The PDK used here is ASAP7 with modified .lib files: the timing, capacitance and power values were changed, while the .lef, .gds and wire RC files are unchanged. All results below are for the modified .lib, and differ from what the original PDK gives.

### config.mk
export PLATFORM = asap7
export DESIGN_NAME = elevator_ctrl_n
export DESIGN_NICKNAME = d
export VERILOG_FILES = /design/src/rtl/elevator_ctrl_n.sv
export SDC_FILE = /design/constraint.sdc
export NUM_CORES = 1
export LEC_CHECK = 0
export BUFFER_PORTS_ARGS = -buffer_cell BUFx2_ASAP7_75t_R
export CAP_MARGIN = 10
export CELL_PAD_IN_SITES_DETAIL_PLACEMENT = 0
export CELL_PAD_IN_SITES_GLOBAL_PLACEMENT = 1
export CORE_MARGIN = 1
export CORE_UTILIZATION = 32
export CORNER = TC
export CTS_CLUSTER_DIAMETER = 15
export DETAILED_ROUTE_END_ITERATION = 6
export GPL_TIMING_DRIVEN = 0
export PLACE_DENSITY = 0.67
export SLEW_MARGIN = 20
export SYNTH_ARGS = -nofsm -noshare
export SYNTH_HDL_FRONTEND = slang
export SYNTH_SLANG_ARGS = --single-unit
export TC_NLDM_LIB_FILES = /design/modified/asap7sc7p5t_AO_RVT_TT_nldm_211120.lib /design/modified/asap7sc7p5t_INVBUF_RVT_TT_nldm_220122.lib /design/modified/asap7sc7p5t_OA_RVT_TT_nldm_211120.lib /design/modified/asap7sc7p5t_SIMPLE_RVT_TT_nldm_211120.lib /design/modified/asap7sc7p5t_SEQ_RVT_TT_nldm_220123.lib
### constraint.sdc
# times in ps, capacitances in fF
create_clock -name clk -period 410 [get_ports clk]
set_input_delay 102.5 -clock clk [delete_from_list [all_inputs] [get_ports clk]]
set_output_delay 102.5 -clock clk [all_outputs]
set_load 0.5 [all_outputs]
### src/rtl/elevator_ctrl_n.sv
// elevator_ctrl_n: N-floor elevator controller with SCAN sweeps,
// sticky call latching, a per-floor travel timer and a timed door phase.
module elevator_ctrl_n #(
  parameter int FLOORS     = 8,
  parameter int FLOOR_W    = 3,
  parameter int TRAVEL_CYC = 4,
  parameter int DOOR_CYC   = 3
) (
  input  logic               clk,
  input  logic               rst,
  input  logic [FLOORS-1:0]  req,
  output logic [FLOOR_W-1:0] floor,
  output logic               dir,
  output logic               moving,
  output logic               door_open,
  output logic [FLOORS-1:0]  pending
);

  localparam int TW = (TRAVEL_CYC > 1) ? $clog2(TRAVEL_CYC) : 1;
  localparam int DW = (DOOR_CYC > 1) ? $clog2(DOOR_CYC) : 1;
  localparam logic [TW-1:0] TC_LAST = TW'(TRAVEL_CYC - 1);
  localparam logic [DW-1:0] DC_LAST = DW'(DOOR_CYC - 1);

  typedef enum logic [1:0] {
    S_IDLE,
    S_MOVE,
    S_DOOR
  } state_t;

  state_t             r_state;
  state_t             w_state_nx;
  logic [FLOOR_W-1:0] r_floor;
  logic [FLOOR_W-1:0] w_floor_nx;
  logic [FLOOR_W-1:0] w_floor_adj;
  logic               r_dir;
  logic               w_dir_nx;
  logic [FLOORS-1:0]  r_pend;
  logic [FLOORS-1:0]  w_eff;
  logic [FLOORS-1:0]  w_clr;
  logic [TW-1:0]      r_tcnt;
  logic [TW-1:0]      w_tcnt_nx;
  logic [DW-1:0]      r_dcnt;
  logic [DW-1:0]      w_dcnt_nx;

  function automatic logic f_above(
    input logic [FLOORS-1:0]  v,
    input logic [FLOOR_W-1:0] f
  );
    logic r;
    r = 1'b0;
    for (int i = 0; i < FLOORS; i++)
      if (v[i] && (i > int'(f))) r = 1'b1;
    return r;
  endfunction

  function automatic logic f_below(
    input logic [FLOORS-1:0]  v,
    input logic [FLOOR_W-1:0] f
  );
    logic r;
    r = 1'b0;
    for (int i = 0; i < FLOORS; i++)
      if (v[i] && (i < int'(f))) r = 1'b1;
    return r;
  endfunction

  assign w_eff = r_pend | req;

  // Next state, floor, direction, timers and the service clear
  always_comb begin
    w_state_nx  = r_state;
    w_floor_nx  = r_floor;
    w_dir_nx    = r_dir;
    w_tcnt_nx   = r_tcnt;
    w_dcnt_nx   = r_dcnt;
    w_clr       = '0;
    w_floor_adj = r_dir ? (r_floor + FLOOR_W'(1))
                        : (r_floor - FLOOR_W'(1));
    unique case (r_state)
      S_IDLE: begin
        w_tcnt_nx = '0;
        if (w_eff[r_floor]) begin
          w_state_nx = S_DOOR;
          w_clr      = FLOORS'(1) << r_floor;
          w_dcnt_nx  = DC_LAST;
        end else if (r_dir ? f_above(w_eff, r_floor)
                           : f_below(w_eff, r_floor)) begin
          w_state_nx = S_MOVE;
        end else if (r_dir ? f_below(w_eff, r_floor)
                           : f_above(w_eff, r_floor)) begin
          w_state_nx = S_MOVE;
          w_dir_nx   = ~r_dir;
        end
      end
      S_MOVE: begin
        if (r_tcnt != TC_LAST) begin
          w_tcnt_nx = r_tcnt + TW'(1);
        end else begin
          w_tcnt_nx  = '0;
          w_floor_nx = w_floor_adj;
          if (w_eff[w_floor_adj]) begin
            w_state_nx = S_DOOR;
            w_clr      = FLOORS'(1) << w_floor_adj;
            w_dcnt_nx  = DC_LAST;
          end else if (!(r_dir ? f_above(w_eff, w_floor_adj)
                               : f_below(w_eff, w_floor_adj))) begin
            w_state_nx = S_IDLE;
          end
        end
      end
      S_DOOR: begin
        if (w_eff[r_floor]) begin
          w_clr     = FLOORS'(1) << r_floor;
          w_dcnt_nx = DC_LAST;
        end else if (r_dcnt == '0) begin
          w_state_nx = S_IDLE;
        end else begin
          w_dcnt_nx = r_dcnt - DW'(1);
        end
      end
      default: w_state_nx = S_IDLE;
    endcase
  end

  // State and datapath registers; reset overrides any phase
  always_ff @(posedge clk) begin
    if (rst) begin
      r_state <= S_IDLE;
      r_floor <= '0;
      r_dir   <= 1'b1;
      r_pend  <= '0;
      r_tcnt  <= '0;
      r_dcnt  <= '0;
    end else begin
      r_state <= w_state_nx;
      r_floor <= w_floor_nx;
      r_dir   <= w_dir_nx;
      r_pend  <= w_eff & ~w_clr;
      r_tcnt  <= w_tcnt_nx;
      r_dcnt  <= w_dcnt_nx;
    end
  end

  assign floor     = r_floor;
  assign dir       = r_dir;
  assign pending   = r_pend;
  assign moving    = (r_state == S_MOVE);
  assign door_open = (r_state == S_DOOR);

endmodule

### asap7_excerpts/config.mk
# Some lines of asap7/config.mk
# A value set with ?= is a default, which the design's own settings replace.
export DONT_USE_CELLS          = *x1p*_ASAP7* *xp*_ASAP7*
export DONT_USE_CELLS          += SDF* ICG*
export PLACE_DENSITY ?= 0.60
export MIN_ROUTING_LAYER       ?= M2
export MIN_CLK_ROUTING_LAYER   ?= M4
export MAX_ROUTING_LAYER       ?= M7
### asap7_excerpts/tech.lef
# Some lines of asap7/lef/asap7_tech_1x_201209.lef
LAYER M2
  TYPE ROUTING ;
  DIRECTION HORIZONTAL ;
  WIDTH 0.018 ;
  PITCH 0.045 0.036 ;
END M2
LAYER M3
  TYPE ROUTING ;
  DIRECTION VERTICAL ;
  PITCH 0.036 ;
  WIDTH 0.018 ;
END M3
LAYER M4
  TYPE ROUTING ;
  DIRECTION HORIZONTAL ;
  PITCH 0.048 ;
  WIDTH 0.024 ;
END M4
LAYER M5
  TYPE ROUTING ;
  DIRECTION VERTICAL ;
  PITCH 0.048 ;
  WIDTH 0.024 ;
END M5
LAYER M6
  TYPE ROUTING ;
  DIRECTION HORIZONTAL ;
  PITCH 0.064 ;
  WIDTH 0.032 ;
END M6
LAYER M7
  TYPE ROUTING ;
  DIRECTION VERTICAL ;
  PITCH 0.064 ;
  WIDTH 0.032 ;
  TYPE ROUTING ;
  DIRECTION VERTICAL ;
END M7
# Some lines of asap7/lef/asap7sc7p5t_28_R_1x_220121a.lef
SITE asap7sc7p5t
  CLASS CORE ;
  SIZE 0.054 BY 0.270 ;
END asap7sc7p5t
### asap7_excerpts/setRC.tcl
# Some lines of asap7/setRC.tcl
# Resistance in kohm and capacitance in fF, per um of wire. Final timing uses extracted values instead.
set_layer_rc -layer M2 -resistance 4.62311E-02 -capacitance 1.84542E-01
set_layer_rc -layer M3 -resistance 3.63251E-02 -capacitance 1.53955E-01
set_layer_rc -layer M4 -resistance 2.03083E-02 -capacitance 1.89434E-01
set_layer_rc -layer M5 -resistance 1.93005E-02 -capacitance 1.71593E-01
set_layer_rc -layer M6 -resistance 1.18619E-02 -capacitance 1.76146E-01
set_layer_rc -layer M7 -resistance 1.25311E-02 -capacitance 1.47030E-01
set_wire_rc -signal -resistance 3.23151E-02 -capacitance 1.73323E-01
set_wire_rc -clock -resistance 5.13971E-02 -capacitance 1.44549E-01
### asap7_excerpts/modified/cells.lib
/* modified .lib (not the original values) */
/* An excerpt, not the whole library; the values are the modified ones that the flow read. It holds,
   for a selection of cell families, the type with the most total area after synthesis of run 1.
   Some cells of the worst setup path after layout of run 1 are included. Delay tables are given for
   some arcs of that path, cut to the rows and columns near its slews and loads. Where several
   tables fit an arc's edges, the slowest sets its delay; tables that set no delay on this path are
   left out. The other tables are samples, cut to their first index points. Units and nominal
   conditions, the same in each file, are given once. Other cells, attributes and tables are
   omitted. */
/* /design/modified/asap7sc7p5t_AO_RVT_TT_nldm_211120.lib (modified) */
library (asap7sc7p5t_AO_RVT_TT_nldm_211120) {
  delay_model : table_lookup;
  capacitive_load_unit (1,ff);
  leakage_power_unit : "1pW";
  time_unit : "1ps";
  voltage_unit : "1V";
  nom_voltage : 0.7;
  lu_table_template (delay_template_7x7_x1) {
    variable_1 : input_net_transition;
    variable_2 : total_output_net_capacitance;
  }
  power_lut_template (power_template_7x7_x1) {
    variable_1 : input_transition_time;
    variable_2 : total_output_net_capacitance;
  }
  cell (AO21x1_ASAP7_75t_R) {
    area : 0.08748;
    leakage_power () {
      value : 137.106;
    }
    pin (Y) {
      direction : output;
      function : "(A1 * A2) + (B)";
      internal_power () {
        related_pin : "B";
        when : "(!A1 * !A2)";
        rise_power (power_template_7x7_x1) {
          index_1 ("5, 10, 20");
          index_2 ("0.72, 1.44");
          values ( \
            "0.0960184, 0.0998697", \
            "0.0920664, 0.0957001", \
            "0.0881942, 0.0912567" \
          );
        }
      }
    }
    pin (A1) {
      direction : input;
      capacitance : 0.644989;
    }
    pin (A2) {
      direction : input;
      capacitance : 0.661223;
    }
    pin (B) {
      direction : input;
      capacitance : 0.662055;
    }
  }
  cell (AOI211x1_ASAP7_75t_R) {
    area : 0.17496;
    pin (Y) {
      direction : output;
      function : "(!A1 * !B * !C) + (!A2 * !B * !C)";
      timing () {
        related_pin : "C";
        timing_sense : negative_unate;
        timing_type : combinational;
        when : "(!A1 * A2 * !B)";
        cell_rise (delay_template_7x7_x1) {
          index_1 ("5, 10, 20");
          index_2 ("1.44, 2.88, 5.76");
          values ( \
            "12.4942, 18.9039, 31.6073", \
            "13.5161, 19.9562, 32.6681", \
            "15.7454, 22.085, 34.8467" \
          );
        }
      }
    }
    pin (A1) {
      direction : input;
      capacitance : 0.952768;
    }
    pin (A2) {
      direction : input;
      capacitance : 1.04987;
    }
    pin (B) {
      direction : input;
      capacitance : 1.02158;
    }
    pin (C) {
      direction : input;
      capacitance : 1.11846;
    }
  }
}
/* /design/modified/asap7sc7p5t_INVBUF_RVT_TT_nldm_220122.lib (modified) */
library (asap7sc7p5t_INVBUF_RVT_TT_nldm_211120) {
  lu_table_template (delay_template_7x7_x1) {
    variable_1 : input_net_transition;
    variable_2 : total_output_net_capacitance;
  }
  cell (BUFx6f_ASAP7_75t_R) {
    area : 0.1458;
    leakage_power () {
      value : 343.788;
    }
    pin (Y) {
      direction : output;
      function : "A";
      timing () {
        related_pin : "A";
        timing_sense : positive_unate;
        timing_type : combinational;
        cell_fall (delay_template_7x7_x1) {
          index_1 ("10, 20, 40");
          index_2 ("2.88, 5.76, 11.52");
          values ( \
            "15.3866, 17.3445, 20.6221", \
            "18.4965, 20.4266, 23.7046", \
            "23.7281, 25.754, 29.1459" \
          );
        }
      }
    }
    pin (A) {
      direction : input;
      capacitance : 1.39533;
    }
  }
  cell (INVx1_ASAP7_75t_R) {
    area : 0.04374;
    leakage_power () {
      value : 66.5064;
    }
    pin (Y) {
      direction : output;
      function : "!A";
    }
    pin (A) {
      direction : input;
      capacitance : 0.830704;
    }
  }
  cell (INVx2_ASAP7_75t_R) {
    area : 0.05832;
    pin (Y) {
      direction : output;
      function : "!A";
      timing () {
        related_pin : "A";
        timing_sense : negative_unate;
        timing_type : combinational;
        cell_rise (delay_template_7x7_x1) {
          index_1 ("20, 40");
          index_2 ("1.44, 2.88");
          values ( \
            "10.7386, 14.3746", \
            "14.4228, 19.481" \
          );
        }
      }
    }
    pin (A) {
      direction : input;
      capacitance : 1.59837;
    }
  }
}
/* /design/modified/asap7sc7p5t_OA_RVT_TT_nldm_211120.lib (modified) */
library (asap7sc7p5t_OA_RVT_TT_nldm_211120) {
  lu_table_template (delay_template_7x7_x1) {
    variable_1 : input_net_transition;
    variable_2 : total_output_net_capacitance;
  }
  cell (OA211x2_ASAP7_75t_R) {
    area : 0.11664;
    leakage_power () {
      value : 137.848;
    }
    pin (Y) {
      direction : output;
      function : "(A1 * B * C) + (A2 * B * C)";
      timing () {
        related_pin : "A1";
        timing_sense : positive_unate;
        timing_type : combinational;
        cell_rise (delay_template_7x7_x1) {
          index_1 ("5, 10");
          index_2 ("1.44, 2.88, 5.76");
          values ( \
            "16.932, 19.6266, 24.1256", \
            "17.8389, 20.5369, 25.0305" \
          );
        }
      }
    }
    pin (A1) {
      direction : input;
      capacitance : 0.536901;
    }
    pin (A2) {
      direction : input;
      capacitance : 0.568599;
    }
    pin (B) {
      direction : input;
      capacitance : 0.433193;
    }
    pin (C) {
      direction : input;
      capacitance : 0.444899;
    }
  }
}
/* /design/modified/asap7sc7p5t_SIMPLE_RVT_TT_nldm_211120.lib (modified) */
library (asap7sc7p5t_SIMPLE_RVT_TT_nldm_211120) {
  lu_table_template (delay_template_7x7_x1) {
    variable_1 : input_net_transition;
    variable_2 : total_output_net_capacitance;
  }
  power_lut_template (power_template_7x7_x1) {
    variable_1 : input_transition_time;
    variable_2 : total_output_net_capacitance;
  }
  cell (AND3x1_ASAP7_75t_R) {
    area : 0.08748;
    leakage_power () {
      value : 86.6536;
    }
    pin (Y) {
      direction : output;
      function : "(A * B * C)";
      internal_power () {
        related_pin : "C";
        rise_power (power_template_7x7_x1) {
          index_1 ("5, 10");
          index_2 ("0.72, 1.44, 2.88");
          values ( \
            "0.0798043, 0.0832855, 0.0870272", \
            "0.07718, 0.0805017, 0.0842658" \
          );
        }
      }
    }
    pin (A) {
      direction : input;
      capacitance : 0.572062;
    }
    pin (B) {
      direction : input;
      capacitance : 0.536425;
    }
    pin (C) {
      direction : input;
      capacitance : 0.535721;
    }
  }
  cell (AND4x2_ASAP7_75t_R) {
    area : 0.11664;
    pin (Y) {
      direction : output;
      function : "(A * B * C * D)";
      timing () {
        related_pin : "A";
        timing_sense : positive_unate;
        timing_type : combinational;
        cell_fall (delay_template_7x7_x1) {
          index_1 ("5, 10, 20");
          index_2 ("1.44, 2.88");
          values ( \
            "12.9931, 15.3078", \
            "14.4719, 16.8163", \
            "17.2964, 19.5944" \
          );
        }
      }
    }
    pin (A) {
      direction : input;
      capacitance : 0.576279;
    }
    pin (B) {
      direction : input;
      capacitance : 0.53462;
    }
    pin (C) {
      direction : input;
      capacitance : 0.532223;
    }
    pin (D) {
      direction : input;
      capacitance : 0.548842;
    }
  }
  cell (NAND2x1_ASAP7_75t_R) {
    area : 0.08748;
    leakage_power () {
      value : 66.6019;
    }
    pin (Y) {
      direction : output;
      function : "(!A) + (!B)";
      timing () {
        related_pin : "A";
        timing_sense : negative_unate;
        timing_type : combinational;
        cell_rise (delay_template_7x7_x1) {
          index_1 ("5, 10");
          index_2 ("0.72, 1.44");
          values ( \
            "7.1602, 9.2055", \
            "8.34382, 10.4563" \
          );
        }
      }
    }
    pin (A) {
      direction : input;
      capacitance : 0.871361;
    }
    pin (B) {
      direction : input;
      capacitance : 0.871491;
    }
  }
  cell (NOR2x1_ASAP7_75t_R) {
    area : 0.08748;
    leakage_power () {
      value : 85.3453;
    }
    pin (Y) {
      direction : output;
      function : "(!A * !B)";
    }
    pin (A) {
      direction : input;
      capacitance : 1.11151;
    }
    pin (B) {
      direction : input;
      capacitance : 1.12907;
    }
  }
  cell (NOR2x2_ASAP7_75t_R) {
    area : 0.1458;
    pin (Y) {
      direction : output;
      function : "(!A * !B)";
      timing () {
        related_pin : "B";
        timing_sense : negative_unate;
        timing_type : combinational;
        cell_fall (delay_template_7x7_x1) {
          index_1 ("10, 20");
          index_2 ("1.44, 2.88, 5.76, 11.52");
          values ( \
            "8.25666, 10.4666, 14.8504, 23.3832", \
            "10.6234, 13.4505, 18.0149, 26.4943" \
          );
        }
      }
    }
    pin (A) {
      direction : input;
      capacitance : 2.14318;
    }
    pin (B) {
      direction : input;
      capacitance : 2.27642;
    }
  }
  cell (OR3x1_ASAP7_75t_R) {
    area : 0.08748;
    leakage_power () {
      value : 81.0049;
    }
    pin (Y) {
      direction : output;
      function : "(A) + (B) + (C)";
    }
    pin (A) {
      direction : input;
      capacitance : 0.727556;
    }
    pin (B) {
      direction : input;
      capacitance : 0.680266;
    }
    pin (C) {
      direction : input;
      capacitance : 0.680618;
    }
  }
  cell (OR4x1_ASAP7_75t_R) {
    area : 0.10206;
    pin (Y) {
      direction : output;
      function : "(A) + (B) + (C) + (D)";
      timing () {
        related_pin : "C";
        timing_sense : positive_unate;
        timing_type : combinational;
        cell_fall (delay_template_7x7_x1) {
          index_1 ("5, 10");
          index_2 ("1.44, 2.88, 5.76");
          values ( \
            "42.4392, 49.4523, 61.1483", \
            "43.5584, 50.5616, 62.2584" \
          );
        }
      }
    }
    pin (A) {
      direction : input;
      capacitance : 0.733295;
    }
    pin (B) {
      direction : input;
      capacitance : 0.678782;
    }
    pin (C) {
      direction : input;
      capacitance : 0.673766;
    }
    pin (D) {
      direction : input;
      capacitance : 0.697695;
    }
  }
  cell (XNOR2x2_ASAP7_75t_R) {
    area : 0.16038;
    leakage_power () {
      value : 184.499;
    }
    pin (Y) {
      direction : output;
      function : "(A * B) + (!A * !B)";
      timing () {
        related_pin : "A";
        timing_sense : positive_unate;
        timing_type : combinational;
        when : "B";
        cell_rise (delay_template_7x7_x1) {
          index_1 ("5, 10");
          index_2 ("1.44, 2.88, 5.76");
          values ( \
            "15.4174, 18.0193, 22.4877", \
            "16.2303, 18.8319, 23.3011" \
          );
        }
      }
    }
    pin (A) {
      direction : input;
      capacitance : 0.992108;
    }
    pin (B) {
      direction : input;
      capacitance : 0.959155;
    }
  }
}
/* /design/modified/asap7sc7p5t_SEQ_RVT_TT_nldm_220123.lib (modified) */
library (asap7sc7p5t_SEQ_RVT_TT_nldm_220123) {
  lu_table_template (delay_template_7x7) {
    variable_1 : input_net_transition;
    variable_2 : total_output_net_capacitance;
  }
  power_lut_template (passive_power_template_7x1) {
    variable_1 : input_transition_time;
  }
  cell (DFFHQNx1_ASAP7_75t_R) {
    area : 0.2916;
    leakage_power () {
      value : 190.682;
    }
    pin (QN) {
      direction : output;
      function : "IQN";
      timing () {
        related_pin : "CLK";
        timing_sense : non_unate;
        timing_type : rising_edge;
        cell_rise (delay_template_7x7) {
          index_1 ("20, 40, 80");
          index_2 ("2.88, 5.76");
          values ( \
            "56.9242, 68.6343", \
            "61.6839, 73.3902", \
            "68.2248, 79.935" \
          );
        }
      }
    }
    pin (CLK) {
      direction : input;
      capacitance : 0.517462;
      internal_power () {
        when : "(!D * !QN)";
        fall_power (passive_power_template_7x1) {
          index_1 ("5, 10");
          values ( \
            "0.413163, 0.410692" \
          );
        }
      }
    }
    pin (D) {
      direction : input;
      capacitance : 0.609116;
    }
    ff (IQN,IQNN) {
      clocked_on : "CLK";
      next_state : "!D";
    }
  }
}
# results with the modified .lib
## Word-level counts from Yosys, hierarchy flattened

Index checks and enable logic that the tools add are counted.

| operators by class | value |
|---|---|
| add/sub/neg operators | 4 |
| magnitude comparators | 30 |
| equal/unequal tests | 11 |
| shift operators | 2 |
| mux-type cells | 73 |
| bitwise gates (word level) | 7 |
| reduce and logical (&&, ||, !) cells | 37 |

Operator list:

| kind | number |
|---|---|
| 2-to-1 mux 1 bit | 49 |
| logical AND 1 bit | 28 |
| 2-to-1 mux 2 bit | 14 |
| greater-than comparator 3 bit (first input constant) | 8 |
| 2-to-1 mux 8 bit | 3 |
| less-than comparator 3 bit (first input constant) | 6 |
| one-hot mux 8 bit (2 select lines) | 1 |
| << shifter 1 x 3 -> 8 bit (first input constant) | 2 |
| greater-than comparator 2 x 3 -> 1 bit (first input constant) | 4 |
| less-than comparator 1 x 3 -> 1 bit (first input constant) | 4 |
| less-than comparator 2 x 3 -> 1 bit (first input constant) | 4 |
| one-hot mux 2 bit (3 select lines) | 2 |
| AND reduction 5 bit | 2 |
| bitwise AND 8 bit | 1 |
| less-than comparator 3 x 4 -> 1 bit (second input constant) | 2 |
| inequality test 2 bit (second input constant) | 4 |
| inverter 8 bit | 1 |
| OR 8 bit | 1 |
| binary-select mux 1 bit (select 3 bit) | 2 |
| greater-than comparator 1 x 3 -> 1 bit (first input constant) | 2 |
| inequality test 3 bit (second input constant) | 2 |
| zero test 2 bit | 2 |
| inequality test 2 x 1 -> 1 bit (second input constant) | 2 |
| inequality test 4 bit (second input constant) | 1 |
| other kinds (14) | 17 |

| storage, ports and cells | value |
|---|---|
| register bits | 18 |
| bits of input ports | 10 |
| output and inout bits | 14 |
| logic and storage cells | 170 |

## Longest topological paths before layout

Gate-level depths: netlist of run 1.

| logic depth | value |
|---|---|
| depth in word-level cells | 20 |
| gate-level depth with buffers | 10 |

## Least setup slack after synthesis of run 1

No wires, ideal clock.

| path | value |
|---|---|
| path type | in2reg |
| start point | input req[0] |
| end point | register r_state[0] |
| data arrival time | 296.7 ps |
| data required time | 391.7 ps |
| setup slack | 95.0 ps |
| stages | 9 |
| path buffers | 1 |
| cell sequence | INVx1 AND3x1 OR3x1 OA211x2 BUFx3 OA211x2 AO221x1 OR4x1 AOI21x1 |

| on the way | value |
|---|---|
| longest elaborated chain between the ends | 15 |

Ends and longest elaborated chain:

| item | RTL line | source |
|---|---|---|
| from (decl) | 11 | `input logic [FLOORS-1:0] req,` |
| OR 8 bit (*) | 67 | `assign w_eff = r_pend \| req;` |
| logical AND 1 bit | 63 | `if (v[i] && (i < int'(f))) r = 1'b1;` |
| 2-to-1 mux 1 bit (7 in series) | 63 |  |
| 2-to-1 mux 1 bit, on equally long branches | 86, 101, 82 |  |
| 2-to-1 mux 1 bit, on equally long branches | 82, 79, 96 |  |
| 2-to-1 mux 1 bit, on equally long branches | 79, 86 |  |
| 2-to-1 mux 1 bit (tied with other cells) | 89 | `end else if (r_dir ? f_below(w_eff, r_floor)` |
| inequality test 4 bit (no source line) (tied with other cells) | n/a |  |
| AND reduction 5 bit (no source line) or one-hot mux 2 bit (3 select lines) (tied branches) | n/a |  |
| to (signal assigned) | 135 | `r_state <= w_state_nx;` |
| to (decl) | 30 | `state_t r_state;` |

Every way passes the cells marked *; elsewhere a longest branch is shown, timed or not. The select of a mux whose other input is x is not followed.
A chain may end at the register's enable or synchronous reset.

## Final worst setup path of run 1

| path | value |
|---|---|
| start point | register r_floor[0], in the netlist floor[0] |
| end point | register r_pend[5], in the netlist pending[5] |

| on the way | value |
|---|---|
| longest elaborated chain between the ends | 9 |

Ends and longest elaborated chain:

| item | RTL line | source |
|---|---|---|
| from (decl) | 32 | `logic [FLOOR_W-1:0] r_floor;` |
| from (signal assigned) | 136 | `r_floor <= w_floor_nx;` |
| subtractor 3 x 1 -> 3 bit or adder 3 x 1 -> 3 bit (tied branches) | 78, 77 |  |
| 2-to-1 mux 3 bit | 77 | `w_floor_adj = r_dir ? (r_floor + FLOOR_W'(1))` |
| binary-select mux 1 bit (select 3 bit) | 101 | `if (w_eff[w_floor_adj]) begin` |
| 2-to-1 mux 1 bit (not written as such) | 101 |  |
| 2-to-1 mux 8 bit | 101 |  |
| 2-to-1 mux 8 bit | 96 | `if (r_tcnt != TC_LAST) begin` |
| one-hot mux 8 bit (2 select lines) (*) | 79 | `unique case (r_state)` |
| inverter 8 bit (*) | 138 | `r_pend <= w_eff & ~w_clr;` |
| bitwise AND 8 bit (*) | 138 |  |
| to (signal assigned) | 138 |  |
| to (decl) | 37 | `logic [FLOORS-1:0] r_pend;` |

Marked as above.

## Cells and area after synthesis of run 1, for the excerpt's cell types

Cells by type:

| cell type | number | area (µm²) |
|---|---|---|
| DFFHQNx1 | 18 | 5.249 |
| AO21x1 | 22 | 1.925 |
| AND3x1 | 18 | 1.575 |
| INVx1 | 29 | 1.268 |
| OR3x1 | 14 | 1.225 |
| OA211x2 | 9 | 1.050 |
| NAND2x1 | 11 | 0.962 |
| NOR2x1 | 9 | 0.787 |
| OR4x1 | 7 | 0.714 |
| XNOR2x2 | 3 | 0.481 |
| BUFx6f | 3 | 0.437 |
| AOI211x1 | 1 | 0.175 |
| NOR2x2 | 1 | 0.146 |
| AND4x2 | 1 | 0.117 |
| INVx2 | 1 | 0.058 |
| other types (22) | 76 | 8.515 |
| all cells | 223 | 24.684 |

## Cell delays on the worst setup path of the routed design of run 1

Extracted parasitics: loads include the wires, and delays are computed at the effective capacitance, not at the whole load.

| launch | value |
|---|---|
| path type | reg2reg |
| launch clock arrival | 40.7 ps |

Arcs:

| cell type | arc | edge in and out | wire delay to the input (ps) | input slew (ps) | output load (fF) | cell delay (ps) | output arrival (ps) |
|---|---|---|---|---|---|---|---|
| DFFHQNx1 | CLK to QN | rise to rise | 0.0 | 31.8 | 3.46 | 61.9 | 102.6 |
| BUFx6f | A to Y | rise to rise | 0.4 | 37.7 | 10.06 | 25.4 | 128.4 |
| NOR2x2 | B to Y | rise to fall | 0.6 | 18.2 | 5.05 | 16.0 | 145.1 |
| OR3x1 | C to Y | fall to fall | 0.3 | 22.3 | 1.22 | 36.1 | 181.5 |
| AND4x2 | A to Y | fall to fall | 0.1 | 16.7 | 2.73 | 18.2 | 199.7 |
| BUFx6f | A to Y | fall to fall | 0.5 | 11.1 | 8.72 | 19.0 | 219.2 |
| AOI211x1 | C to Y | fall to rise | 0.6 | 13.6 | 3.96 | 25.1 | 244.9 |
| NOR3x1 | B to Y | rise to fall | 1.0 | 46.7 | 3.59 | 30.5 | 276.4 |
| AND4x1 | D to Y | fall to fall | 0.5 | 34.7 | 0.78 | 20.5 | 297.5 |
| OR4x1 | C to Y | fall to fall | 0.0 | 7.4 | 1.65 | 43.9 | 341.4 |
| INVx2 | A to Y | fall to rise | 0.1 | 22.1 | 0.68 | 9.1 | 350.7 |

| at the end point | value |
|---|---|
| data arrival time | 350.7 ps |
| data required time | 442.9 ps |
| setup slack | 92.2 ps |

# results with the modified .lib
==> results of run 1 <==
==> routing by layer <==
metal | share of wire | track usage | routed length [µm] | up-vias
M6 | 0 | 0 | 0 | 0
M1 | - | - | - | 837
M2 | 0.43 | 0.1639 | 269 | 1131
M7 | 0 | 0 | 0 | -
M4 | 0.071 | 0.01569 | 44 | 15
M3 | 0.47 | 0.1314 | 293 | 101
M5 | 0.018 | 0.01185 | 11 | 0
==> flip-flops by register name (all words and copies together) (netlist names) <==
signal and count:
dir 1, floor 3, r_state 2, r_tcnt 2
r_dcnt 2, pending 8
==> area by class of cell <==
type | instances | area (µm²) | area share
Tap cell | 64 | 1.866 | 0.06521
Inverter | 32 | 1.560 | 0.05451
Timing Repair Buffer | 23 | 1.677 | 0.05858
Multi-Input combinational cell | 161 | 16.55 | 0.5782
Clock buffer | 4 | 0.3937 | 0.01375
Sequential cell | 18 | 5.249 | 0.1834
Buffer | 12 | 1.327 | 0.04636
==> cell usage after synthesis (3+ instances only) <==
| cell type | count |
|---|---|
| OA21x2 | 7 |
| OR2x2 | 6 |
| AND2x2 | 17 |
| BUFx6f | 3 |
| OR3x1 | 14 |
| BUFx2 | 5 |
| DFFHQNx1 | 18 |
| AND3x1 | 18 |
| AOI22x1 | 3 |
| OA211x2 | 9 |
| NAND2x1 | 11 |
| AO21x1 | 22 |
| AOI21x1 | 4 |
| OAI21x1 | 5 |
| NOR2x1 | 9 |
| OR4x1 | 7 |
| BUFx3 | 3 |
| AO221x1 | 6 |
| AND4x1 | 8 |
| XNOR2x2 | 3 |
| INVx1 | 29 |
==> path summary, 6_finish.rpt <==
check                              start                     end  cells after the start  slack, ps
hold / removal    r_dcnt[1]$_SDFFE_PP0P_  r_dcnt[1]$_SDFFE_PP0P_                      2         64
hold reg to reg   r_dcnt[1]$_SDFFE_PP0P_  r_dcnt[1]$_SDFFE_PP0P_                      2         64
setup / recovery   floor[0]$_SDFFE_PP0P_   pending[5]$_SDFF_PP0_                     10         92
setup reg to reg   floor[0]$_SDFFE_PP0P_   pending[5]$_SDFF_PP0_                     10         92
==> through the flow <==
stage	util	hold slack (ps)
after detailed placement	0.3735	65.56
after CTS	0.3787	64.60
after global placement	0.3735	64.55
after floorplan	-	61.18
final	0.3787	64.15
after global routing	0.3787	66.47
==> kinds of logic (layout without fill, tap and decap cells) <==
logic type	Yosys count	after routing	share of synthesized area
and+or+nand+nor	98	98	0.3786
DFF	18	18	0.2126
buffers and inverters	44	71	0.1170
xor gates and xnor gates	4	4	0.02599
AOI/OAI and AO/OA	59	59	0.2658
==> critical path: cells and delay by family, from the launching register on <==
kind / cells / cell delay [ps]
simple gates: 6 / 165
flops: 1 / 62
compound gates: 1 / 25
buf+inv: 3 / 54
==> power by group through the flow <==
stage	registers, W	logic [W]	clock network (W)
after floorplan	0.0000439	0.0000258	0
after global routing	0.0000430	0.0000340	0.0000316
after global placement	0.0000443	0.0000323	0
after detailed placement	0.0000443	0.0000322	0
after CTS	0.0000428	0.0000323	0.0000304
final	0.0000427	0.0000322	0.0000293
==> summary.txt, run 1 <==
Synthesis
  • Post-Synthesis Cells: between 200 and 250
  • Largest area contributor in the netlist: DFFHQNx1
  • Top_reg_cell synth: DFFHQNx1
  • Yosys warnings: 1
  • Synth area leaders: DFFHQNx1 (21%), AO21x1 (7.8%), AND3x1 (6.4%)
  • Avg Cell Area, Syn: ~0.11 µm²
  • Synth unique cells: 37
  • Synth Cell Area: 24.68 µm²
  • Register area share after synthesis: 0.2126
  • Post-synth ARST share: 0
  • Synth top area share: 0.2126
  • Syn Nets: ~230
  • FF+latch count, synth: 18

Timing
  • Max_slew headroom: 0.8232
  • Final Setup Violations: 0
  • Layout Skew: around 3.8 ps
  • Worst Tran Pin Value: 56.57 ps
  • Final slew viol count: 0
  • Setup_tns: 0 ps
  • Fin crit share: 0.7752
  • Fmax: 3146 MHz
  • Final worst slack: 92.17 ps
  • Fin. Hold Viols: 0
  • RSZ-0062 raised after global routing: no
  • Minimum clock period: about 320 ps

Finish
  • FILL cells: 406
  • Most frequent cells in the layout: BUFx2 (31), INVx1 (29), AO21x1 (22)
  • ANT cells: 0
  • Nets: between 200 and 300
  • Cell Count, Final, Fillers Out: 314
  • Fraction of layout cells with a size suffix above 1: 0.3640
  • Final Instance Area: 28.62 µm²
  • Area growth syn-to-layout: 15.95%
  • Most common cell after layout, fill and taps aside: BUFx2

Worst setup path
  • Arrival time worst endpoint: approximately 350 ps
  • Worst setup EP type: flop
  • Worst EP required: approximately 440 ps
  • Max FO, Critical Path: 10
  • Largest stage delay, worst path: ~62 ps
  • CP max-delay cell: DFFHQNx1
  • Startpoint Class: flop
  • Critical path type: flop to flop
  • Worst path cell trace: BUFx6f, NOR2x2, OR3x1, AND4x2, BUFx6f, AOI211x1, NOR3x1, AND4x1, OR4x1, INVx2
  • Most frequent CP cell: BUFx6f

Pwr
  • Pint: 0.00006319 W
  • Gate power share: 0.309
  • Net switching power: between 0.00004 and 0.00005 W
  • Worst vdd ir: 1.029 mV
  • Clock power share: 0.281
  • LEAKAGE: approximately 25 nW
  • P per Cell Area: 3643 nW/µm²
  • Overall power: 0.0001043 W
  • Flop pwr share: 0.410
  • Sw Share: 0.3937

Min path
  • Worst Hold Class: flop to flop

Drt
  • Vias per cell: 6.637
  • Routed len/inst: 1.971 µm
  • Final ANT Viol Nets: 0
  • Vias post-DR: around 2,100
  • TritonRoute pass-1 iters: 3
  • DRC: 0
  • Final WL: roughly 620 µm
  • DRT iter0 DRCs: 40

CTS
  • CTS Sinks: 18
  • TritonCTS clock tree: done
  • Clock transition at path regs: 32 ps
  • Clock Latency Late Sink: 42 ps
  • # resized after CTS: 0
  • CTS max path bufs: 2
  • Clk root buf: BUFx2
  • Hold-fix buffers, CTS: 0
  • Cts bufs inserted: 3
  • H-tree depth: 1
  • Post-CTS setup buffer count: 0

Placement
  • Placed cells: between 300 and 400
  • Port Buffers: 23
  • DPL Wire Length: between 400 and 500 µm
  • Placed Area: 28.23 µm²
  • Pre-CTS worst setup slack: roughly 67 ps
  • Routability cong.: around 0.55

GRT
  • Grt ovf: 0
  • First-pass GRT wire length: ~960 µm
  • Largest net degree at the start of global routing: 11
  • Vias in the first global route: between 1,500 and 2,000
  • Total GRT Usage: 0.06679

Die
  • Die Y: ~11 µm
  • Cell Rows: 32
  • Placeable Area: about 76 µm²
  • Initial core utilization: 0.3266
  • Die Area: between 100 and 150 µm²
  • Die Width: ~11 µm
  • I/O pin total: 24

Flow run
  • Max-Cap Viols: 0

Outcome
  • Outcome: finished, final reports clean
No activity file was read; power rests on OpenSTA's default activity.
==> inputs of run 2 (changes only) <==
- ABC_AREA: unset -> 1
- clock period: 410 -> 295 ps (I/O delays scaled with it)
# results with the modified .lib
==> run 2 against run 1 <==
Net effect: largest power group is now combinational logic; clock skew is essentially flat; design area grew 8.8%; non-clock buffer count shrank 5; critical path depth fell by 7; clock power rose by 10%; power grew 130%; synthesized cell count is 8.5% higher; sequential power rose by 78%.
==> summary.txt, run 2 <==
Outcome
  • Outcome: finished, final reports clean (unchanged)

CTS
  • Post-CTS setup buffer count: 0 (unchanged)
  • Clock transition at path regs: 32 ps (about the same)
  • Clock Latency Late Sink: 42 ps (about the same)
  • Cts bufs inserted: 3 (unchanged)
  • Clk root buf: BUFx2 (unchanged)
  • CTS Sinks: 18 (unchanged)
  • CTS max path bufs: 2 (unchanged)
  • H-tree depth: 1 (unchanged)
  • Hold-fix buffers, CTS: 0 (unchanged)
  • # resized after CTS: 0 (unchanged)
  • TritonCTS clock tree: done (unchanged)

Die
  • Die Y: 11.25 µm (was 10.78 µm)
  • Placeable Area: 81.79 µm² (was 75.58 µm²)
  • Cell Rows: 33 (was 32)
  • Initial core utilization: 0.3349 (was 0.3266)
  • I/O pin total: 24 (unchanged)
  • Die Width: 11.25 µm (was 10.78 µm)
  • Die Area: 126.6 µm² (was 116.3 µm²)

Worst setup path
  • Worst EP required: 221 ps (was 443 ps)
  • FF-to-FF path depth: 10 (unchanged)
  • Critical R2R Launch: floor[0]$_SDFFE_PP0P_ (unchanged)
  • Worst setup EP type: primary output (was flop)
  • Setup crit start: floor[0]$_SDFFE_PP0P_ (unchanged)
  • Max FO, Critical Path: 10 (unchanged)
  • Startpoint Class: flop (unchanged)
  • Arrival time worst endpoint: 206 ps (was 351 ps)
  • Critical path type: flop to primary output (was flop to flop)
  • FF-to-FF setup slack: 36 ps (was 92 ps)
  • R2r endpoint: r_dcnt[0]$_SDFFE_PP0P_ (was pending[5]$_SDFF_PP0_)

Drt
  • TritonRoute pass-1 iters: 3 (unchanged)
  • Final ANT Viol Nets: 0 (unchanged)
  • DRC: 0 (unchanged)
  • DRT iter0 DRCs: 37 (was 40)
  • Final WL: 602 µm (was 619 µm)
  • Vias per cell: 6.210 (was 6.637)
  • Vias post-DR: 2,068 (was 2,084)
  • Routed len/inst: 1.808 µm (was 1.971 µm)

Min path
  • Worst Hold Class: flop to flop (unchanged)
  • Hold Path Depth: 1 (was 2)
  • Endpoint, Worst Hold: r_tcnt[0]$_SDFFE_PP0P_ (was r_dcnt[1]$_SDFFE_PP0P_)
  • Hold path start: r_tcnt[0]$_SDFFE_PP0P_ (was r_dcnt[1]$_SDFFE_PP0P_)

Timing
  • Max_slew headroom: 0.8163 (was 0.8232)
  • Worst Tran Pin Value: 58.79 ps (was 56.57 ps)
  • Setup_tns: 0 ps (unchanged)
  • Layout Skew: 3.821 ps (was 3.833 ps)
  • Fin crit share: 0.9475
  • Final worst slack: 15.49 ps (was 92.17 ps)
  • Fin. Hold Viols: 0 (unchanged)
  • Final Setup Violations: 0 (unchanged)
  • Minimum clock period: ~280 ps
  • Fmax: ~3600 MHz
  • RSZ-0062 raised after global routing: no (unchanged)
  • Final slew viol count: 0 (unchanged)

Synthesis
  • Largest area contributor in the netlist: DFFHQNx1 (unchanged)
  • Synth unique cells: 31 (was 37)
  • Most frequent cell after synthesis: NAND2x1 (was INVx1)
  • Synth area leaders: DFFHQNx1 (19%), NAND2x1 (12%), OAI21x1 (8.9%) (was DFFHQNx1 (21%), AO21x1 (7.8%), AND3x1 (6.4%))
  • Avg Cell Area, Syn: 0.1132 µm² (was 0.1107 µm²)
  • Register area share after synthesis: 0.1916 (was 0.2126)
  • Syn Nets: 252 (was 233)
  • Synth top area share: 0.1916 (was 0.2126)
  • Yosys warnings: 1 (unchanged)
  • Synth cell count leaders: NAND2x1 (38), INVx1 (30), OAI21x1 (21), DFFHQNx1 (18), NOR2x1 (16) (was INVx1 (29), AO21x1 (22), AND3x1 (18), DFFHQNx1 (18), AND2x2 (17))
  • Post-synth ARST share: 0 (unchanged)
  • Post-Synthesis Cells: 242 (was 223)
  • FF+latch count, synth: 18 (unchanged)
  • Synth Cell Area: 27.40 µm² (was 24.68 µm²)
  • Top_reg_cell synth: DFFHQNx1 (unchanged)

Flow run
  • Max-Cap Viols: 0 (unchanged)

Pwr
  • LEAKAGE: 24.33 nW (was 24.76 nW)
  • P per Cell Area: 7605 nW/µm² (was 3643 nW/µm²)
  • Overall power: 0.0002368 W (was 0.0001043 W)
  • Worst vdd ir: 1.869 mV (was 1.029 mV)

GRT
  • First-pass GRT wire length: 953 µm (was 959 µm)
  • Total GRT Usage: 0.06027 (was 0.06679)
  • Grt ovf: 0 (unchanged)
  • Vias in the first global route: 1,939 (was 1,876)
  • Largest net degree at the start of global routing: 11 (unchanged)

Placement
  • DPL Wire Length: 490.6 µm (was 479.4 µm)
  • Port Buffers: 22 (was 23)
  • Routability cong.: 0.5287 (was 0.5488)
  • Pre-CTS worst setup slack: 22.42 ps (was 67.37 ps)

Finish
  • Most common cell after layout, fill and taps aside: NAND2x1 (was BUFx2)
  • Largest register FFs: 8 (unchanged)
  • Nets: 279 (was 261)
  • Fraction of layout cells with a size suffix above 1: 0.3258 (was 0.3640)
  • Area growth syn-to-layout: 13.68% (was 15.95%)
  • Most frequent cells in the layout: NAND2x1 (38), INVx1 (30), BUFx2 (28) (was BUFx2 (31), INVx1 (29), AO21x1 (22))
  • Fin util: 0.3807 (was 0.3787)
  • ANT cells: 0 (unchanged)
## run 2: cell types whose count changed in the layout (fill, tap and decap cells not counted), moves of 7 or more
cell,previous run,this run
AND4x1,8,0
AO21x1,22,9
OR4x1,7,0
OR3x1,14,5
AND3x1,18,5
OAI21x1,5,21
INVx2,1,12
AOI21x1,4,12
NOR2x1,9,16
NAND3x1,1,13
AND2x2,17,10
NAND2x1,11,38
## run 2: cells by family (layout without fill, tap and decap cells)
logic type	count (synthesis)	after routing	share of synthesized area
buffers and inverters	51	76	0.1096
AOI/OAI and AO/OA	70	70	0.2927
xor gates and xnor gates	5	5	0.03034
and+or+nand+nor	98	98	0.3757
DFF	18	18	0.1916
## run 2: area by class of cell
class | instances | area [µm²]
Fill cell | 438 | 50.65
Tap cell | 66 | 1.925
Inverter | 43 | 2.085
Clock buffer | 3 | 0.2187
Timing Repair Buffer | 22 | 1.604
Multi-Input combinational cell | 173 | 19.14
Sequential cell | 18 | 5.249
Buffer | 8 | 0.9185
## run 2: power by group
part	internal (W)	switching [W]	leakage (nW)	total, W
registers	0.0000639	0.0000121	3.36	0.0000760
clock network	0.00000696	0.0000253	0.172	0.0000323
logic	0.0000441	0.0000845	20.8	0.000129
total	0.000115	0.000122	24.3	0.000237
## run 2: per-layer routing
metal	part of all wire	up-vias	wire length, µm	global-route usage
M4	0.066	18	40	0.01517
M1	-	833	-	-
M5	0.020	0	12	0.01206
M2	0.44	1123	265	0.1463
M3	0.47	94	284	0.1179
M7	0	-	0	0
M6	0	0	0	0
## run 2: through the flow
step | cells | hold WS (ps) | instance area [µm²]
finish | 333 | 45.42 | 31.14
global route | 333 | 46.41 | 31.14
CTS | 333 | 45.73 | 31.14
detailed placement | 330 | 46.67 | 30.92
global placement | 330 | 45.77 | 30.92
floorplan | 242 | 45.14 | 27.40
## run 2: how the worst max path moves through the flow
stage                                   to  cells past startpoint  slack, ps
finish                            floor[0]                      3         15
global route                      floor[0]                      3          7
CTS                               floor[0]                      3         15
detailed placement  r_dcnt[1]$_SDFFE_PP0P_                     11         22
global placement    r_dcnt[1]$_SDFFE_PP0P_                     11         24
floorplan           r_dcnt[0]$_SDFFE_PP0P_                     10         54
## run 2: worst max-delay path, cell delays in order (launching register included)
cell and delay, ps:
DFFHQNx1 71, INVx2 28, BUFx2 39, BUFx2 23
==> inputs of run 3 (changes only) <==
- PLACE_DENSITY: 0.67 -> 0.69
- clock period: 295 -> 249 ps (I/O delays scaled with it)
# results with the modified .lib
==> run 3 against run 2 <==
Net effect: core utilization is 2.8 points higher; clock skew fell by 0.67 ps; register-to-register slack got worse by 30 ps; non-clock buffer count increased by 15; critical path depth is the same; count of clock-buffer cells in the layout up 1; largest power group unchanged.
==> summary.txt, run 3 (synthesized netlist as in run 2, its figures left out) <==
Die
  • I/O pin total: 24 (unchanged)
  • Initial core utilization: 0.3349 (unchanged)
  • Die Area: 126.6 µm² (unchanged)
  • Die Width: 11.25 µm (unchanged)
  • Cell Rows: 33 (unchanged)
  • Die Y: 11.25 µm (unchanged)
  • Placeable Area: 81.79 µm² (unchanged)

Worst setup path
  • Startpoint Class: flop (unchanged)
  • Critical path type: flop to primary output (unchanged)
  • Largest stage delay, worst path: 70 ps (was 71 ps)
  • Worst EP required: 187 ps (was 221 ps)
  • Worst path cell trace: INVx3, BUFx4f, BUFx2 (was INVx2, BUFx2, BUFx2)
  • Critical path's top delay family: flip-flops (was buffers and inverters)
  • Setup crit start: floor[0]$_SDFFE_PP0P_ (unchanged)
  • Critical R2R Launch: floor[0]$_SDFFE_PP0P_ (unchanged)
  • Crit path buffers/inverters: 3 (unchanged)
  • CP max-delay cell: DFFHQNx2 (was DFFHQNx1)
  • Max FO, Critical Path: 10 (unchanged)
  • Arrival time worst endpoint: 181 ps (was 206 ps)
  • Worst setup EP type: primary output (unchanged)

Timing
  • Fin. Hold Viols: 0 (unchanged)
  • RSZ-0062 raised after global routing: yes (was no)
  • Max_slew headroom: 0.8297 (was 0.8163)
  • Final slew viol count: 0 (unchanged)
  • Worst Tran Pin Value: 54.50 ps (was 58.79 ps)
  • Minimum clock period: 243.2 ps
  • Fin crit share: 0.9767
  • Fmax: 4112 MHz
  • Hold_ws: 36.24 ps (was 45.42 ps)
  • Layout Skew: 3.150 ps (was 3.821 ps)
  • Final Setup Violations: 0 (unchanged)

Pwr
  • LEAKAGE: 28.08 nW (was 24.33 nW)
  • P per Cell Area: 9034 nW/µm² (was 7605 nW/µm²)
  • Worst vdd ir: 2.200 mV (was 1.869 mV)
  • Overall power: 0.0003023 W (was 0.0002368 W)

Finish
  • Fraction of layout cells with a size suffix above 1: 0.3958 (was 0.3258)
  • ANT cells: 0 (unchanged)
  • FILL cells: 444 (was 438)
  • Largest register FFs: 8 (unchanged)
  • Area growth syn-to-layout: 22.14% (was 13.68%)
  • Cell Count, Final, Fillers Out: 349 (was 333)
  • Nets: 294 (was 279)
  • Most frequent cells in the layout: NAND2x1 (35), INVx1 (29), BUFx2 (27) (was NAND2x1 (38), INVx1 (30), BUFx2 (28))
  • Register area: 5.263 µm² (was 5.249 µm²)
  • Most common cell after layout, fill and taps aside: NAND2x1 (unchanged)
  • Multi-input logic area: 19.76 µm² (was 19.14 µm²)

Flow run
  • Max-Cap Viols: 0 (unchanged)

Drt
  • TritonRoute pass-1 iters: 3 (unchanged)
  • Final WL: 607 µm (was 602 µm)
  • DRT iter0 DRCs: 31 (was 37)
  • DRC: 0 (unchanged)
  • WL M2: 259 µm (was 265 µm)
  • Final ANT Viol Nets: 0 (unchanged)
  • Routed len/inst: 1.739 µm (was 1.808 µm)
  • Vias post-DR: 2,076 (was 2,068)
  • M4 wire len: 47 µm (was 40 µm)
  • WL M3: 284 µm (unchanged)
  • Vias per cell: 5.948 (was 6.210)

GRT
  • M4 Resource Use GR: 0.01065 (was 0.01517)
  • Vias in the first global route: 1,975 (was 1,939)
  • Largest net degree at the start of global routing: 11 (unchanged)
  • Total GRT Usage: 0.06049 (was 0.06027)
  • Grt ovf: 0 (unchanged)
  • Gr busiest metal: M2 (unchanged)
  • M3 usage: 0.1176 (was 0.1179)
  • M2 global-route usage: 0.1478 (was 0.1463)
  • First-pass GRT wire length: 967 µm (was 953 µm)

Placement
  • Placed cells: 330 (unchanged)
  • DPL Wire Length: 478.2 µm (was 490.6 µm)
  • Routability cong.: 0.5324 (was 0.5287)
  • Port Buffers: 22 (unchanged)

Min path
  • Hold path start: rst (was r_tcnt[0]$_SDFFE_PP0P_)
  • Worst Hold Class: primary input to flop (was flop to flop)

CTS
  • CTS Sinks: 18 (unchanged)
  • Hold-fix buffers, CTS: 0 (unchanged)
  • Clock transition at path regs: 32 ps (about the same)
  • CTS max path bufs: 2 (unchanged)
  • TritonCTS clock tree: done (unchanged)
  • Clk root buf: BUFx2 (unchanged)
  • Clock Latency Late Sink: 42 ps (about the same)
  • H-tree depth: 1 (unchanged)
  • Cts bufs inserted: 3 (unchanged)

Outcome
  • Outcome: finished, final reports clean (unchanged)
[run 3: cell count changes in the layout (fill, tap and decap cells not counted), sizes merged]
| cell | previous run | this run |
|---|---|---|
| BUF | 33 | 49 |
[run 3: final timing paths]
path                             end  slack [ps]  cells after the start
max                         floor[0]           6                      3
min           r_dcnt[1]$_SDFFE_PP0P_          36                      2
max reg2reg  r_state[0]$_SDFFE_PP0P_           6                     11
min reg2reg   r_tcnt[0]$_SDFFE_PP0P_          45                      1
[run 3: worst reg2reg max path, stage by stage (launching register included)]
cell,delay [ps]
DFFHQNx2,70
BUFx6f,26
NAND2x2,13
NAND2x2,9
NAND2x2,8
XOR2x2,26
BUFx6f,22
NOR2x2,11
AOI21x1,12
NOR3x1,14
OAI21x1,10
OA21x2,14
[run 3: power by group]
part	switching, W	internal [W]	total (W)
sequential	0.0000141	0.0000757	0.0000899
combinational	0.000107	0.0000573	0.000164
clock	0.0000312	0.0000169	0.0000481
[run 3: per-stage QoR]
step             util  instance area, µm²  TNS, ps  setup slack (ps)
2_1_floorplan       -               27.40        0             8.262
3_3_place_gp   0.3781               30.92   -43.18            -10.39
3_5_place_dp   0.3781               30.92   -31.84            -9.362
4_1_cts        0.3898               31.89        0            0.8605
5_1_grt        0.4091               33.46   -3.132            -1.948
6_report       0.4091               33.46        0             5.813
[run 3: final cells by class]
class,count,share of cell area
buffer,8,0.02876
multi-input combinational,173,0.5904
tap,66,0.05752
timing repair buffer,37,0.09063
clock buffer,4,0.01176
sequential,18,0.1573
inverter,43,0.06362
[run 3: per-layer routing]
| metal | vias up | share of wire |
|---|---|---|
| M2 | 1089 | 0.43 |
| M1 | 864 | - |
| M4 | 18 | 0.077 |
| M6 | 0 | 0 |
| M5 | 0 | 0.025 |
| M3 | 105 | 0.47 |
| M7 | - | 0 |
[run 3: repair_timing]
action / 4_1_cts / 5_1_grt
endpoints found under the setup margin: 7 / 8
endpoints found under the hold margin: 0 / 0
pin swaps: 1 / 16
gates cloned: 0 / 1
gates resized for setup: 4 / 14
setup buffers: 4 / 10
